==> src/rtl/nes_controller_responder.sv <==
// nes_controller_responder
//   Pad-side emulation of the 4021 shift register in a stock NES controller.
//   The host's latch and clock pins are synchronized into the clk domain.
//   While latch is high, the button states are parallel-loaded. After latch
//   drops, one bit is shifted out on each host clock rising edge.
//
// Ports
//   clk         system clock, rising edge
//   reset_n     synchronous active-low reset
//   buttons     [7:0] 1 = pressed; [0]=A [1]=B [2]=Sel [3]=Start [4]=Up
//               [5]=Down [6]=Left [7]=Right
//   nes_latch   host latch pin (async to clk), active high
//   nes_clk     host pulse pin (async to clk), shifts on its rising edge
//   nes_data    serial data, 0 = pressed, registered
//   bit_count   [3:0] shifts completed since the last load, saturates at 8
//   frame_done  one-clk pulse on the eighth shift
//
// SYNC_STAGES must be 2..4. The host must hold each pin level for at least
// SYNC_STAGES+1 clk cycles, otherwise pulses may be lost.
module nes_controller_responder #(
  parameter int SYNC_STAGES = 2
) (
  input  logic       clk,
  input  logic       reset_n,
  input  logic [7:0] buttons,
  input  logic       nes_latch,
  input  logic       nes_clk,
  output logic       nes_data,
  output logic [3:0] bit_count,
  output logic       frame_done
);

  typedef enum logic [1:0] {IDLE, LOAD, SHIFT, EMPTY} state_t;

  state_t state, state_n;

  logic [SYNC_STAGES-1:0] latch_sync, pclk_sync;
  logic                   latch_s, pclk_s, pclk_q, pclk_rise;

  logic [7:0] sreg, sreg_n;
  logic [3:0] cnt_n;
  logic       data_n, done_n;

  assign latch_s   = latch_sync[SYNC_STAGES-1];
  assign pclk_s    = pclk_sync[SYNC_STAGES-1];
  assign pclk_rise = pclk_s & ~pclk_q;

  always_ff @(posedge clk) begin
    if (!reset_n) begin
      latch_sync <= '0;
      pclk_sync  <= '0;
      pclk_q     <= 1'b0;
      state      <= IDLE;
      sreg       <= 8'hFF;
      bit_count  <= 4'd0;
      nes_data   <= 1'b1;
      frame_done <= 1'b0;
    end else begin
      latch_sync <= {latch_sync[SYNC_STAGES-2:0], nes_latch};
      pclk_sync  <= {pclk_sync[SYNC_STAGES-2:0], nes_clk};
      pclk_q     <= pclk_s;
      state      <= state_n;
      sreg       <= sreg_n;
      bit_count  <= cnt_n;
      nes_data   <= data_n;
      frame_done <= done_n;
    end
  end

  always_comb begin
    state_n = state;
    sreg_n  = sreg;
    cnt_n   = bit_count;
    data_n  = nes_data;
    done_n  = 1'b0;
    // A synchronized latch always wins, even over a simultaneous clock edge.
    // The load is repeated every cycle, so the last latched cycle decides.
    if (latch_s) begin
      state_n = LOAD;
      sreg_n  = ~buttons;
      cnt_n   = 4'd0;
      data_n  = ~buttons[0];
    end else begin
      unique case (state)
        IDLE:  ;
        LOAD:  state_n = SHIFT;
        SHIFT: if (pclk_rise) begin
          // Zeros are shifted in, so the line reads 0 (pressed) after the
          // eighth bit. This matches a stock pad.
          sreg_n = {1'b0, sreg[7:1]};
          cnt_n  = 4'(bit_count + 4'd1);
          data_n = sreg[1];
          if (bit_count == 4'd7) begin
            state_n = EMPTY;
            done_n  = 1'b1;
          end
        end
        EMPTY: if (pclk_rise) data_n = 1'b0;
        default: state_n = IDLE;
      endcase
    end
  end

endmodule

==> config.mk <==
export PLATFORM = asap7
export DESIGN_NAME = nes_controller_responder
export DESIGN_NICKNAME = d
export VERILOG_FILES = /design/src/rtl/nes_controller_responder.sv
export SDC_FILE = /design/constraint.sdc
export NUM_CORES = 1
export LEC_CHECK = 0
export ABC_AREA = 1
export BUFFER_PORTS_ARGS = -buffer_cell BUFx2_ASAP7_75t_R
export CORE_MARGIN = 1.2
export CORE_UTILIZATION = 29
export CORNER = BC
export CTS_BUF_LIST = BUFx2_ASAP7_75t_R
export CTS_CLUSTER_SIZE = 16
export DETAILED_ROUTE_END_ITERATION = 10
export GPL_ROUTABILITY_DRIVEN = 0
export RECOVER_POWER = 50
export SLEW_MARGIN = 20
export SYNTH_ARGS = -nofsm -noshare
export SYNTH_HDL_FRONTEND = slang
export SYNTH_SLANG_ARGS = --single-unit
==> constraint.sdc <==
# times in ps, capacitances in fF
create_clock -name clk -period 390 [get_ports clk]
set_clock_uncertainty 20 [all_clocks]
set_input_delay 78 -clock clk [delete_from_list [all_inputs] [get_ports clk]]
set_output_delay 78 -clock clk [all_outputs]
set_load 10 [all_outputs]
[Yosys cells after proc, flatten, opt, wreduce, memory -nomap -nowiden]
Cells that the tools add are included.
Storage, ports and cells
  flip-flop bits (word level): 21
  input port bits: 12
  logic and storage cells: 50
  output and inout bits: 6
Cells by class
  reduce and logical (&&, ||, !) cells: 12
  eq/ne operators: 9
  mux-type cells: 12
  bitwise operators: 7
  $add $sub $neg: 1
Operators by type and width (number)
  $mux 8: 3
  $ne 3x3->1 const B: 3
  $reduce_and 3->1: 3
  $not 8->8: 1
  $reduce_bool 2->1: 3
  $reduce_bool 3->1: 2
  $mux 1: 5
  $not 1->1: 5
  $add 4x1->4 const B: 1
  $eq 2x2->1 const B: 2
  $eq 4x3->1 const B: 1
  $mux 2: 2
  $ne 2x2->1 const B: 2
  $pmux 2 s2: 1
  $reduce_and 2->1: 2
  $reduce_or 4->1: 1
  $eq 2x1->1 const B: 1
  $pmux 1 s2: 1
  $reduce_or 2->1: 1
  $and 1x1->1: 1

[Longest topological paths before layout]
  depth in word-level cells: 5
  gate-level depth with buffers: 6
  depth with buffers taken out: 6

[Worst setup path before layout]
OpenSTA, ideal clock, no wires.
  path type: register to output
  start point: reg bit_count[0]
  end point: out bit_count[0]
  path slack: 205.8 ps
  cell stages (with the launch flop): 3
  data arrival time: 86.2 ps
  required time: 292.0 ps
  path buffers: 1
  cell sequence: DFFHQNx1 > BUFx3 > INVx1
RTL lines
  start: declaration: line 29  | output logic [3:0] bit_count,
  start signal: assignment: line 64  | bit_count <= cnt_n;
No word-level cell between the ends.

[Final worst setup path]
  start point: reg bit_count[0]
  end point: out bit_count[0]
No word-level cell between the ends.

==> reports/qor.txt <==
Result of the run: complete, no violations
Reg-to-reg critical path startpoint: state[0]
Max Fanout on Critical Path: 5
Max Buffers Root-to-Sink: 2
Starting utilization of the core area: 0.3052
Buffers on Ports: 17
H-tree levels: 1
Internal power component: 0.1054 mW
Count of pins over their slew limit: 0
Number of optimization iterations in the first detailed-route pass: 2
Fraction of power spent switching nets: 0.2808
Destination of the worst register-to-register timing path: state[0]
Post-DR wirelength/cell: 1.199 um
Most frequent cell after synthesis: DFFHQNx1_ASAP7_75t_R
Antenna diode count: 0
Final period demand of the worst path: 240.9 ps
Pin count of the biggest net entering global routing: 14
Post-detailed-routing wire length: 211 um
M3 WL post-DR: 91 um
Number of nets with antenna violations after routing: 0
FF-to-FF setup slack: 184 ps
Comb pwr share: 0.161
Clock network power share: 0.254
Setup CP Type: flip-flop to primary output
Die X-Extent: 9.462 um
Origin of the worst setup path: bit_count[0]
Number of DRC violations after detailed-routing iteration 0: 17
I/O pin cnt: 18
# resized after CTS: 0
Syn Inst Count: 111
Achievable frequency: 4150 MHz
DRC viols: 0
First-pass GRT wire length: 364 um
Vertical extent of the die: 9.462 um
RSZ-0062 raised after global routing: no
Fin Setup TNS: 0 ps
Library cell used as clock root buffer: BUFx2_ASAP7_75t_R
Worst hold path type: flip-flop to flip-flop
Total number of yosys warnings: 1
Sequential group share of total power: 0.585
Leakage power total: 9.047 nW
Clock tree from TritonCTS: built
Number of nets in the layout: 139
Category of the worst setup path launch point: flip-flop
Hold Worst Slack: 14.35 ps
Postcts setup bufs: 0
Most frequent cells after synthesis: DFFHQNx1_ASAP7_75t_R, OA21x2_ASAP7_75t_R, NOR2x1_ASAP7_75t_R
Worst Setup Slack post-DPL: 188.9 ps
Number of synthesized register bits: 20
Avg Cell Area, Syn: 0.1303 sq um
Area of the placeable core: 47.39 sq um
Sequential fraction of the synthesis area: 0.4032
Number of vias per cell: 4.955
Primary flip-flop cell chosen by synthesis mapping: DFFHQNx1_ASAP7_75t_R
Hold Vio Cnt, Final: 0
Depth of the worst hold-timing path: 1
TritonCTS buffer count: 3
Final global-route overflow total: 0
Required time reported for the critical path endpoint: 292 ps
Proportion of layout cells with a drive suffix above 1: 0.3730
Clk slew on worst S/H paths: 27 ps
Area share of the largest cell type after synthesis: 0.4032
Detailed-route via count: 872
Area of the die: 89.53 sq um
FF-to-FF path depth: 6
Endpoint of the worst setup timing path: bit_count[0]
Share of async-settable or async-resettable flops after synthesis: 0
PwrDens: 8764 mW/mm^2
Measured slew at the worst slew-check pin: 89.77 ps
Routed M2 length: 93 um
Tcrit/Tclk final: 0.6178
Smallest setup slack after layout: 149.1 ps
Data arrival time of the worst path: 143 ps
Area contributors post-synth: DFFHQNx1_ASAP7_75t_R, OA21x2_ASAP7_75t_R, OAI21x1_ASAP7_75t_R, NOR2x1_ASAP7_75t_R, AOI21x1_ASAP7_75t_R
Endpoint kind of the worst setup timing path: primary output
Reported net switching power: 0.04116 mW
P&R area growth vs syn: 15.63%
M4 Routed Length: 22 um
Standard-cell row count: 25
CTS hold repair buffers: 0
Largest area contributor in the netlist: DFFHQNx1_ASAP7_75t_R
Later-pin clock latency in the skew report: 35 ps
Slew Limit Headroom: 0.7195
Gr usage total: 0.03169
Net count of the mapped netlist: 123
Finish-stage setup viols: 0
Post-layout util: 0.3529
Netlist cell types: 21
# clock sinks: 20
Number of max-cap violations: 0
Worst vdd ir: 1828 uV
Detailed placement HPWL: 169.5 um
Vias in the first global route: 858
Netlist area before placement: 14.46 sq um
-- cells in the final DEF, fill, tap and decap left out, types with 3 or more instances in the layout --
cell type             instances
NOR2x1_ASAP7_75t_R           14
OAI21x1_ASAP7_75t_R          12
INVx1_ASAP7_75t_R            10
AO21x1_ASAP7_75t_R            4
AND2x2_ASAP7_75t_R            3
OR2x2_ASAP7_75t_R             5
BUFx2_ASAP7_75t_R            20
AOI21x1_ASAP7_75t_R           6
DFFHQNx1_ASAP7_75t_R         20
OA21x2_ASAP7_75t_R           14
NAND2x1_ASAP7_75t_R           9
-- per-layer routing --
metal | share of wire | global-route usage | up-vias
M1 | - | - | 384
M2 | 0.44 | 0.06925 | 440
M3 | 0.43 | 0.05591 | 40
M4 | 0.10 | 0.02299 | 8
M5 | 0.019 | 0.007174 | 0
M6 | 0 | 0 | 0
M7 | 0 | 0 | -
-- layout make-up --
class / instances / area, sq um
Inverter: 13 / 0.6415
Multi-Input combinational cell: 72 / 7.261
Sequential cell: 20 / 5.832
Timing Repair Buffer: 17 / 1.239
Clock inverter: 1 / 0.07290
Tap cell: 50 / 1.458
Fill cell: 235 / 30.66
Clock buffer: 3 / 0.2187
-- worst max-delay path, cell delays in order (launching register included) --
cell	delay, ps
DFFHQNx1_ASAP7_75t_R	56
INVx1_ASAP7_75t_R	21
BUFx2_ASAP7_75t_R	30
-- state kept, by name (all words and copies together), names as in the netlist --
signal      cells
latch_sync      2
sreg            7
bit_count       4
pclk_sync       2
state           2
frame_done      1
nes_data        1
pclk_q          1
-- kinds of logic after synthesis --
kind of cell / after synthesis / synth area share
compound gates: 36 / 0.2681
xor+xnor: 1 / 0.01109
buf+inv: 19 / 0.08266
flops: 20 / 0.4032
simple gates: 35 / 0.2349
-- power by group through the flow --
| stage | registers, mW | clock network (mW) | logic [mW] |
|---|---|---|---|
| floorplan | 0.0881 | 0 | 0.0214 |
| global placement | 0.0890 | 0 | 0.0244 |
| detailed placement | 0.0890 | 0 | 0.0245 |
| CTS | 0.0860 | 0.0386 | 0.0245 |
| global route | 0.0861 | 0.0410 | 0.0250 |
| finish | 0.0857 | 0.0373 | 0.0236 |
-- metrics by stage --
stage               std cells  total power, mW  cell area (sq um)
finish                    176           0.1466              16.72
detailed placement        172           0.1135              16.61
global placement          172           0.1134              16.61
global route              176           0.1521              16.72
CTS                       176           0.1491              16.90
floorplan                 111           0.1094              14.46
-- worst min-delay path by stage --
stage / from / end / slack (ps)
finish: latch_sync[0] / latch_sync[1] / 14
detailed placement: pclk_sync[0] / pclk_sync[1] / 13
floorplan: latch_sync[0] / latch_sync[1] / 13
global route: pclk_sync[0] / pclk_sync[1] / 15
global placement: latch_sync[0] / latch_sync[1] / 13
CTS: pclk_sync[0] / pclk_sync[1] / 14
No activity file was read; power rests on OpenSTA's default activity.
